File: config.mk
export PLATFORM = ihp-sg13g2
export DESIGN_NAME = fetch_unit
export DESIGN_NICKNAME = d
export VERILOG_FILES = /design/src/rtl/fetch_unit.sv
export SDC_FILE = /design/constraint.sdc
export NUM_CORES = 1
export LEC_CHECK = 0
export BUFFER_PORTS_ARGS = -buffer_cell sg13g2_buf_1
export CORE_ASPECT_RATIO = 0.7
export CORE_MARGIN = 20
export CORE_UTILIZATION = 45
export DETAILED_ROUTE_END_ITERATION = 16
export PLACE_DENSITY = 0.68
export SYNTH_ARGS = -nofsm -noshare
export SYNTH_HDL_FRONTEND = slang
export SYNTH_SLANG_ARGS = --single-unit
File: constraint.sdc
create_clock -name clk -period 1.1 [get_ports clk]
set_input_delay 0.055 -clock clk [delete_from_list [all_inputs] [get_ports clk]]
set_output_delay 0.055 -clock clk [all_outputs]
set_load 0.05 [all_outputs]
File: src/rtl/fetch_unit.sv
// fetch_unit: in-order instruction fetch with credit-limited request issue,
// a {pc, insn} FIFO toward decode, and redirect flushing of wrong-path work.
module fetch_unit #(
    parameter logic [31:0] RESET_PC = 32'h0000_0000,
    parameter int          DEPTH    = 4
) (
    input  logic        clk,
    input  logic        reset,
    output logic        imem_req,
    output logic [31:0] imem_addr,
    input  logic        imem_gnt,
    input  logic        imem_rvalid,
    input  logic [31:0] imem_rdata,
    input  logic        redirect_en,
    input  logic [31:0] redirect_pc,
    output logic        insn_valid,
    input  logic        insn_ready,
    output logic [31:0] insn,
    output logic [31:0] insn_pc
);
    localparam int CW = $clog2(DEPTH + 1);
    localparam int PW = $clog2(DEPTH);

    logic [31:0]   pc, resp_pc;
    logic [CW-1:0] inflight, drop, count, inflight_left;
    logic [PW-1:0] rd_ptr, wr_ptr;
    logic [31:0]   pc_mem   [DEPTH];
    logic [31:0]   insn_mem [DEPTH];
    logic [31:0]   target;
    logic          grant, push, pop;

    // a response always has a FIFO slot because in-flight requests hold credits
    assign imem_req      = !reset && !redirect_en && ({1'b0, inflight} + {1'b0, count}) < (CW + 1)'(DEPTH);
    assign imem_addr     = pc;
    assign grant         = imem_req && imem_gnt;
    assign push          = imem_rvalid && !redirect_en && drop == '0;
    assign insn_valid    = !reset && !redirect_en && count != '0;
    assign pop           = insn_valid && insn_ready;
    assign insn          = insn_mem[rd_ptr];
    assign insn_pc       = pc_mem[rd_ptr];
    assign target        = redirect_pc & 32'hFFFF_FFFC;
    assign inflight_left = inflight - CW'(imem_rvalid);

    always_ff @(posedge clk) begin
        if (reset) begin
            pc       <= RESET_PC;
            resp_pc  <= RESET_PC;
            inflight <= '0;
            drop     <= '0;
            count    <= '0;
            rd_ptr   <= '0;
            wr_ptr   <= '0;
        end else if (redirect_en) begin
            // every request still outstanding now answers on the wrong path
            pc       <= target;
            resp_pc  <= target;
            inflight <= inflight_left;
            drop     <= inflight_left;
            count    <= '0;
            rd_ptr   <= '0;
            wr_ptr   <= '0;
        end else begin
            if (grant)
                pc <= pc + 32'd4;
            if (push) begin
                resp_pc <= resp_pc + 32'd4;
                wr_ptr  <= wr_ptr + PW'(1);
            end
            if (pop)
                rd_ptr <= rd_ptr + PW'(1);
            if (imem_rvalid && drop != '0)
                drop <= drop - CW'(1);
            inflight <= inflight_left + CW'(grant);
            count    <= count + CW'(push) - CW'(pop);
        end
    end

    always_ff @(posedge clk) begin
        if (push) begin
            pc_mem[wr_ptr]   <= resp_pc;
            insn_mem[wr_ptr] <= imem_rdata;
        end
    end
endmodule

After elaboration in Yosys (flattened, before gate mapping)
Memories as Yosys holds them, arrays and structs flattened. A register that Yosys moved wholly into a read port is not among the register bits.
Index checks and enable logic that the tools add are counted.
- memories kept: 2
- bits in registers: 77
- input bits: 70
- bits in writable memories: 256
- logic and storage cells: 52
- memory list (name ; depth ; bits a word ; rd ports ; clocked after Yosys merged registers in ; wr ports ; RTL line ; text):
    insn_mem ; 4 ; 32 ; 1 ; 1 ; 1 ; 28 ; logic [31:0] insn_mem [DEPTH];
    pc_mem ; 4 ; 32 ; 1 ; 1 ; 1 ; 27 ; logic [31:0] pc_mem [DEPTH];
- reduce and logical (&&, ||, !) cells: 17
- order comparisons: 1
- mux-type cells: 13
- $add $sub $neg: 10
- operator list (kind ; count):
    $mux W32 ; 4
    $add A32 B3 Y32 const B ; 2
    $mux W3 ; 3
    $logic_and A1 B1 Y1 ; 8
    $mux W2 ; 4
    $add A3 B1 Y3 ; 2
    $reduce_bool A2 Y1 ; 3
    $reduce_bool A3 Y1 ; 2
    $sub A3 B1 Y3 ; 2
    $add A2 B1 Y2 const B ; 2
    $add A3 B3 Y4 ; 1
    $lt A4 B3 Y1 const B ; 1
    $logic_not A3 Y1 ; 1
    $sub A3 B1 Y3 const B ; 1
    $logic_not A1 Y1 ; 2
    $mux W1 ; 2
    $reduce_or A2 Y1 ; 1

Depth between registers and ports, before layout
Gate-level depths: netlist of the first run.
- depth after elaboration: 6
- mapped depth: 9
- depth with buffers taken out: 5

Worst setup path before layout of the first run
OpenSTA, ideal clock, no wires.
- path kind: register -> register
- start: reg pc[12], in the netlist imem_addr[12]
- end: reg pc[31], in the netlist imem_addr[31]
- period minus slack after synthesis: 1.433 ns
- setup time: 0.124 ns
- path slack: -0.333 ns
- path buffers: 1
- stages on the path, launching flop included: 7
- arrival: 1.309 ns
- cell sequence: dfrbpq_1 -> buf_8 -> nand4_1 -> nor4_2 -> nand4_1 -> and4_1 -> or4_1
- longest elaborated chain between the ends: 3
- ends and longest elaborated chain (what ; RTL line ; text):
    start: declaration ; 24 ; logic [31:0] pc, resp_pc;
    start signal: assignment ; 55 ; pc <= target;
    start signal: assignment ; 64 ; pc <= pc + 32'd4;
    $add A32 B3 Y32 ; 64 ;
    $mux W32 ; 63 ; if (grant)
    $mux W32 ; 53 ; end else if (redirect_en) begin
Every way passes these cells. The select of a mux whose other input is x is not followed.
A chain may end at the register's enable or synchronous reset.

Worst setup path in the final report of the first run
- start: reg pc[9], in the netlist imem_addr[9]
- end: reg pc[27], in the netlist imem_addr[27]
Same word-level chain as after synthesis.

==> metrics.md, run 1 <==
| Metric | Value |
|---|---|
| Worst-path fanout max | 4 |
| Final Instance Count excl. Fillers | between 1500 and 2000 |
| Commonest non-fill, non-tap cell in the layout | tiehi |
| H-tree depth | 3 |
| Failing checks | setup timing |
| Most frequent cells in the layout | 323 x tiehi, 290 x dfrbpq_1, 252 x buf_1 |
| Core ar. | between 60000 and 70000 um^2 |
| Routability congestion estimate from global placement | roughly 0.50 |
| Max cap viols | 0 |
| Final hold violations | 0 |
| Antenna viol nets, final | 0 |
| Yosys top cell by area | dfrbpq_1 |
| Yosys top cell area share | 56.2% |
| Die Span Y | between 200 and 250 um |
| Slew at the pin closest to its max-slew limit | 238 ps |
| CTS tree | done |
| Minimum clock period | around 1300 ps |
| CTS buffer count | 50 |
| Nets | 2053 |
| Top_reg_cell synth | dfrbpq_1 |
| Max-fanout violation count | 0 |
| Pin count of the biggest net entering global routing | 9 |
| Worst VDD drop | between 15 and 20 mV |
| Mapped Cells | 1185 |
| Area contributors post-synth | dfrbpq_1 56%, mux2_1 16%, mux4_1 8.4% |
| Critical path data arrival time | 1420 ps |
| Required time of the critical path | about 1200 ps |
| Fraction of layout instances using a drive strength above 1 | between 20% and 30% |
| Area grow syn2layout | 46.6% |
| # diodes | 0 |
| Number of distinct library cells after synthesis | 36 |
| Placed cell areas | between 30000 and 40000 um^2 |
| Initial DRC count | 528 |
| Clk slew on worst S/H paths | 20 ps |
| Via Count | approximately 11000 |
| Final WS setup | -182 ps |
| Root buf cell | buf_16 |
| WL/cell | slightly below 30 um |
| Setup TNS | -35880 ps |
| Total gr overflow | 0 |
| Port Buf Inserts | approximately 160 |
| Num Clock Sinks | ~320 |
| Crit path capture type | flop |
| Achievable Freq | roughly 780 MHz |
| Seq/Total Area, Yosys | between 50% and 60% |
| Hold Path Class | in -> reg |
| Antenna violations before repair | 0 |
| Core Util, Final | between 60 and 70% |
| Max transition margin | around 90% |
| Lkg Pwr | about 1600 nW |
| Crit Path Class | reg -> reg |
| Max Transition Viols Final | 0 |
| GRT Total Usage | 8.84% |
| Vias in the first global route | about 12000 |
| Drc violations | 0 |
| Global-route wire length before repair | just under 90 mm |
| CTS Buffer Depth | 3 |
| Avg Cell Area, Syn | between 20 and 25 um^2 |
| Rows | 54 |
| Design area | 41300 um^2 |
| Fill cells | around 2600 |
| Final clock skew | a little under 9 ps |
| Initial Util | a little under half |
| Ys Warns | 1 |
| IO Pins | 168 |
| CP Launch Type | flop |
| Width of the chip | 339 um |
| Die Area | ~85000 um^2 |
| Outcome | finished with violations |
| Final Setup Violations | between 300 and 400 |
| DP HPWL | between 40 and 50 mm |
| Cell count after placement | roughly 1800 |
| N_taps | 0 |
| Post-Route WL | 58.0 mm |
| Number of synthesized register bits | roughly 320 |
| Pre-Repair DR Iteration Count | 4 |
| Post-synthesis cell area | 28200 um^2 |
| Power per Cell Area | 829 nW/um^2 |
| RSZ-0062 raised after global routing | true |
| Final Cycle Share | 117% |
| Skew-Pair Late Insertion Delay | 270 ps |
| Vias/cell | approximately 5.7 |
## what timing repair did
action,in CTS,in global routing
endpoints found under the setup margin,364,375
setup buffers,45,27
hold buffers,50,0
pin swaps,69,50
hold endpoints to repair,138,0
resized for setup,167,83
## cell families (layout without fill, tap and decap cells)
family | after synthesis | after routing | synth area share [%]
AOI/OAI and AO/OA | 137 | 137 | 4.67
xor gates and xnor gates | 41 | 41 | 2.11
buffers and inverters | 136 | 615 | 4.64
DFF | 323 | 323 | 56.2
muxes | 309 | 309 | 24.3
other | 2 | 327 | 0.0515
and+or+nand+nor | 237 | 237 | 8.09
## report_power, final
| part | internal [mW] | total, mW | switching (mW) |
|---|---|---|---|
| clock network | 7.66 | 11.3 | 3.63 |
| registers | 17.4 | 17.8 | 0.400 |
| logic | 2.71 | 5.20 | 2.49 |
| total | 27.8 | 34.3 | 6.51 |
## Yosys cell counts, types with 2 or more instances
cell      number
buf_8          8
nand3b_1       3
nor2b_1       10
a221oi_1       3
buf_4         20
nand2b_1       8
nand2_1       47
dfrbpq_1     323
mux2_1       247
o21ai_1       52
buf_2         38
inv_1         14
nor2_2         2
nor3_1        15
xnor2_1       15
nor4_2         4
or4_1          2
and2_1        10
a21o_1         7
xor2_1        26
a21oi_1       59
nand4_1       29
nand3_1       32
nor4_1        13
and4_1        11
and3_1        13
a22oi_1       15
buf_1         56
nor2_1        31
or2_1          5
mux4_1        62
## worst paths after layout
path / startpoint / endpoint / slack [ps] / cells after the start
hold / removal: redirect_pc[23] / resp_pc[23] / 40 / 3
setup / recovery: imem_addr[9] / imem_addr[27] / -180 / 7
setup reg to reg: imem_addr[9] / imem_addr[27] / -180 / 7
hold reg to reg: pc_mem[2][31] / pc_mem[2][31] / 280 / 2
## routing by layer
layer	up-vias	part of all wire [%]	global-route usage, %	wire length, um
Metal5	-	0.021	0	12
Metal4	3	1.6	0.0916	909
Metal3	188	45	14.6	25900
Metal2	5161	54	21.4	31200
Metal1	5938	-	-	-
## state kept, by name, indices dropped and copies added (netlist names), named ones only
| register | flops |
|---|---|
| pc_mem | 120 |
| insn_mem | 128 |
| rd_ptr | 2 |
| wr_ptr | 2 |
| drop | 3 |
| imem_addr | 30 |
| resp_pc | 30 |
| count | 3 |
| inflight | 3 |
## metrics by stage
stage	hold slack, ps	setup WS (ps)	power (mW)
after floorplan	151	-181	20.6
after global placement	246	-233	22.7
after detailed placement	255	-241	22.8
after CTS	0.199	-163	34.3
after global routing	14.7	-266	35.2
final	37.6	-182	34.3
## area by class of cell
type / instances / area [um^2] / share of cell area, %
multi-input cells: 724 / 11400 / 27.6
inverters: 14 / 76.2 / 0.184
repair buffers: 543 / 8960 / 21.7
tie cells: 327 / 2370 / 5.74
flip-flops and latches: 323 / 15900 / 38.4
clock buffers: 58 / 2630 / 6.37
## critical path, stage by stage, from the launching register on
cell and delay, ps:
dfrbpq_2 190, buf_8 80, and4_2 220, and3_2 200
nand4_1 120, buf_4 120, o21ai_1 130, a21oi_1 100
No activity file was read; power rests on OpenSTA's default activity.
==> inputs of run 2 (changes only) <==
CTS_BUF_LIST = sg13g2_buf_16   (was default)
RECOVER_POWER = 50   (was default)
==> run 2 against run 1 <==
Net effect: the flow still finishes with violations (setup timing); sequential cell count is the same; non-clock buffer count is the same; sequential power is essentially flat; fmax shrank 0.40%; register-to-register slack is essentially flat; die area is the same; power is essentially flat; largest cell class unchanged; final cell count is the same; clock skew is essentially flat.
==> metrics.md, run 2 (synthesis gave the netlist of run 1 again) <==
| Metric | Value |
|---|---|
| Outcome | finished with violations |
| Failing checks | setup timing |
| Achievable Freq | ~780 MHz |
| Final Setup Violations | 362 |
| CTS buffer count | 50 |
| Total gr overflow | 0 |
| Pin count of the biggest net entering global routing | 9 |
| Vias in the first global route | around 12000 |
| CTS tree | done |
| Fraction of layout instances using a drive strength above 1 | roughly a fifth |
| Rows | between 50 and 60 |
| WL/cell | 29.1 um |
| Power per Cell Area | a little over 800 nW/um^2 |
| Required time of the critical path | ~1200 ps |
| Nets | about 2100 |
| Most frequent cells in the layout | 323 x tiehi, 301 x dfrbpq_1, 253 x buf_1 |
| Initial Util | a little under half |
| Flop2flop setup slack | -190 ps |
| Number of buffers and inverters on the critical path | 2 |
| Fill cells | approximately 2600 |
| Width of the chip | ~340 um |
| Pre-Repair DR Iteration Count | 4 |
| Final Cycle Share | 117% |
| RSZ-0062 raised after global routing | true |
| Die Span Y | between 200 and 250 um |
| Max Transition Viols Final | 0 |
| CP Launch Type | flop |
| Biggest registers after layout | insn_mem: 128 flops, pc_mem: 120 flops |
| Final clock skew | roughly 9.0 ps |
| Port Buf Inserts | approximately 160 |
| Global-route wire length before repair | 88.7 mm |
| Largest register by flop count | insn_mem |
| Worst VDD drop | roughly 17 mV |
| Final hold violations | 0 |
| Worst-path fanout max | 4 |
| Initial DRC count | roughly 530 |
| CTS Buffer Depth | 3 |
| Final WS setup | -187 ps |
| Via Count | 11300 |
| Crit Path Class | reg -> reg |
| GRT Total Usage | 8.84% |
| Critical path data arrival time | 1430 ps |
| Max-fanout violation count | 0 |
| H-tree depth | 3 |
| Lkg Pwr | ~1600 nW |
| Routability congestion estimate from global placement | just over 0.5 |
| Post-Route WL | between 50 and 60 mm |
| Hold Path Class | in -> reg |
| Placed cell areas | between 30000 and 40000 um^2 |
| IO Pins | ~170 |
| Clk slew on worst S/H paths | around 20 ps |
| Vias/cell | about 5.7 |
| Max transition margin | between 80 and 90% |
| Root buf cell | buf_16 |
| Antenna violations before repair | 0 |
| Max FFs per register | 128 |
| Crit path capture type | flop |
| Die Area | ~85000 um^2 |
| Core Util, Final | roughly two thirds |
| Num Clock Sinks | roughly 320 |
| Minimum clock period | between 1000 and 1500 ps |
| Area grow syn2layout | 46.5% |
| Antenna viol nets, final | 0 |
| # diodes | 0 |
| Slew at the pin closest to its max-slew limit | ~260 ps |
| Worst stage delay on the critical path | approximately 220 ps |
| Critical-path cell list | buf_8 -> and4_2 -> and3_2 -> nand4_1 -> buf_4 -> o21ai_1 -> a21oi_1 |
| Core ar. | 60900 um^2 |
| Max cap viols | 0 |
| Commonest non-fill, non-tap cell in the layout | tiehi |
| Worst path slowest cell | and4_2 |
| DP HPWL | about 43 mm |
| CP delay by family, top | simple AND/OR/NAND/NOR gates |
| Design area | roughly 41000 um^2 |
| Drc violations | 0 |
| Skew-Pair Late Insertion Delay | about 270 ps |
| N_taps | 0 |
-- run 2: cell count changes in the layout (fill, tap and decap cells not counted) --
cell      previous run  this run
dfrbpq_1           290       301
dfrbpq_2            33        22
buf_1              252       253
buf_2               51        50
nor3_1               6         7
nor3_2              10         9
-- run 2: timing repair --
| action | in CTS | in global routing |
|---|---|---|
| hold endpoints to repair | 138 | 0 |
| hold buffers | 50 | 0 |
| resized for setup | 167 | 83 |
| pin swaps | 69 | 50 |
| endpoints found under the setup margin | 364 | 375 |
| setup buffers | 45 | 27 |
-- run 2: cell type report --
type / count / area (um^2) / share of cell area [%]
Inverter: 14 / 76.2 / 0.185
Clock buffer: 58 / 2630 / 6.37
Timing Repair Buffer: 543 / 8960 / 21.7
Tie cell: 327 / 2370 / 5.75
Multi-Input combinational cell: 724 / 11400 / 27.6
Sequential cell: 323 / 15900 / 38.4
-- run 2: final timing paths --
| check | from | to | cells past startpoint |
|---|---|---|---|
| max | imem_addr[9] | imem_addr[27] | 7 |
| min | redirect_pc[23] | resp_pc[23] | 3 |
| max reg2reg | imem_addr[9] | imem_addr[27] | 7 |
| min reg2reg | pc_mem[2][31] | pc_mem[2][31] | 2 |
-- run 2: routing by layer --
metal	GRT usage [%]	share of wire [%]	routed length, um
Metal5	0	0.021	12
Metal4	0.0916	1.7	982
Metal2	21.4	54	31100
Metal3	14.6	45	25800
-- run 2: report_power, final --
group          internal (mW)  total (mW)  switching [mW]
sequential              17.4        17.8           0.400
combinational           2.71        5.20            2.49
clock                   7.66        11.3            3.62
total                   27.7        34.3            6.51
-- run 2: stage by stage --
| step | instances | worst slack, ps | setup TNS (ps) | hold WS (ps) | total power, mW |
|---|---|---|---|---|---|
| CTS | 1968 | -163 | -30540 | 0.199 | 34.3 |
| global placement | 1815 | -233 | -37210 | 246 | 22.7 |
| finish | 1989 | -187 | -35610 | 37.4 | 34.3 |
| floorplan | 1510 | -181 | -16190 | 151 | 20.6 |
| global route | 1989 | -266 | -62700 | 14.8 | 35.2 |
| detailed placement | 1815 | -241 | -41210 | 255 | 22.8 |
-- run 2: worst reg2reg max path, delay by kind of cell (launching register included) --
family | cells | stage delay, ps
flops | 1 | 190
buf+inv | 2 | 200
simple gates | 3 | 550
compound gates | 2 | 230
==> inputs of run 3 (changes only) <==
CORE_ASPECT_RATIO = 0.75   (was 0.7)
SKIP_LAST_GASP = 1   (was default)
==> run 3 against run 2 <==
Net effect: the run still ends with setup timing unresolved; routed wire length up 1.5%; fmax shrank 0.20%; via count is 2.0% lower; design area down 1.2%; worst hold slack better by 7.4 ps; sequential share of layout area rose by 0.45 points; sequential power about the same; final cell count shrank 1.5%.
==> metrics.md, run 3 (synthesis gave the netlist of run 1 again) <==
| Metric | Value |
|---|---|
| N_taps | 0 |
| CTS Buffer Depth | 3 |
| Final Cycle Share | 117% |
| Rows | 56 |
| Crit path capture type | flop |
| Largest register by flop count | insn_mem |
| IO Pins | between 150 and 200 |
| CTS tree | done |
| Initial Util | 46.1% |
| Max Transition Viols Final | 0 |
| Core ar. | just over 60000 um^2 |
| Number of buffers and inverters on the critical path | 3 |
| H-tree depth | 3 |
| Worst-path fanout max | 7 |
| Drc violations | 0 |
| Die Span Y | between 200 and 300 um |
| GRT Total Usage | a little under a tenth |
| Worst stage delay on the critical path | between 200 and 250 ps |
| DP HPWL | between 40 and 50 mm |
| Vias/cell | between 5 and 6 |
| Max transition margin | approximately nine tenths |
| Via Count | about 11000 |
| Num Clock Sinks | around 320 |
| Area grow syn2layout | 44.7% |
| Root buf cell | buf_16 |
| RSZ-0062 raised after global routing | true |
| Max FFs per register | 128 |
| CP delay by family, top | simple AND/OR/NAND/NOR gates |
| Final Setup Violations | ~370 |
| Max cap viols | 0 |
| Global-route wire length before repair | a little under 90 mm |
| Crit path top cell by count | buf_4 |
| Setup TNS | -38450 ps |
| Max-fanout violation count | 0 |
| Initial DRC count | 530 |
| Achievable Freq | 776 MHz |
| CP Launch Type | flop |
| WL/cell | around 30 um |
| Slew at the pin closest to its max-slew limit | approximately 270 ps |
| Antenna violations before repair | 0 |
| Fraction of layout instances using a drive strength above 1 | 18.1% |
| Final clock skew | 8.63 ps |
| CTS buffer count | 50 |
| Vias in the first global route | 12200 |
| Required time of the critical path | around 1200 ps |
| Failing checks | setup timing |
| Most frequent cells in the layout | 323 x tiehi, 308 x dfrbpq_1, 257 x buf_1 |
| Minimum clock period | approximately 1300 ps |
| Lkg Pwr | 1680 nW |
| Skew-Pair Late Insertion Delay | between 200 and 300 ps |
| Hold WS | between 40 and 50 ps |
| Worst path slowest cell | nor4_2 |
| Flop2flop setup slack | -190 ps |
| Power per Cell Area | between 800 and 900 nW/um^2 |
| Outcome | finished with violations |
| Pre-Repair DR Iteration Count | 4 |
| Total gr overflow | 0 |
| Routability congestion estimate from global placement | a little under 0.5 |
| Core Util, Final | approximately 67% |
| Critical path data arrival time | 1430 ps |
| Width of the chip | approximately 330 um |
| Pin count of the biggest net entering global routing | 9 |
| Die Area | ~84000 um^2 |
| Hold Path Class | in -> reg |
| Post-Route WL | about 60 mm |
| Nets | 2023 |
| # diodes | 0 |
| Crit Path Class | reg -> reg |
| Biggest registers after layout | insn_mem: 128 flops, pc_mem: 120 flops |
| Clk slew on worst S/H paths | around 30 ps |
| Port Buf Inserts | roughly 160 |
| Commonest non-fill, non-tap cell in the layout | tiehi |
| Worst VDD drop | 19.2 mV |
| Final hold violations | 0 |
| Antenna viol nets, final | 0 |
| Critical-path cell list | nand2b_2 -> buf_4 -> nor4_2 -> buf_4 -> buf_2 -> nand3_1 -> xor2_1 -> a21oi_1 |
| Final WS setup | -189 ps |
-- run 3: report_power, final --
group	internal, mW	switching (mW)
clock network	7.66	3.70
registers	17.4	0.393
logic	2.67	2.51
total	27.7	6.60
-- run 3: layer usage --
layer   routed length [um]  part of all wire (%)  up-vias  global-route usage [%]
Metal1                   -                     -     5866                       -
Metal2               31000                    53     4987                    21.5
Metal3               26300                    45      196                    15.0
Metal4                1310                   2.2       16                   0.158
Metal5                 117                  0.20        -                  0.0406
-- run 3: layout make-up --
cell class	count	area, um^2
inverters	14	76.2
repair buffers	513	8500
clock buffers	58	2630
multi-input cells	724	11400
fillers	2603	20300
flip-flops and latches	323	15900
tie cells	327	2370
-- run 3: path summary, 6_finish.rpt --
check	start	end	cells past startpoint
setup reg to reg	drop[0]	resp_pc[12]	8
hold / removal	imem_rdata[21]	insn_mem[1][21]	2
setup / recovery	drop[0]	resp_pc[12]	8
hold reg to reg	pc_mem[3][26]	pc_mem[3][26]	2
-- run 3: timing repair --
item,4_1_cts,5_1_grt
pin swaps,56,46
gates cloned,0,0
hold endpoints to repair,114,0
gates resized for setup,157,60
setup endpoints to repair,361,377
setup buffers,38,27
hold buffers,36,0
-- run 3: through the flow --
step	power (mW)	instance area [um^2]	setup WS (ps)	instances
2_1_floorplan	20.6	31400	-181	1510
3_3_place_gp	22.7	34900	-174	1816
3_5_place_dp	22.8	34900	-180	1816
4_1_cts	34.4	40400	-173	1948
5_1_grt	35.2	40800	-251	1959
6_report	34.3	40800	-189	1959
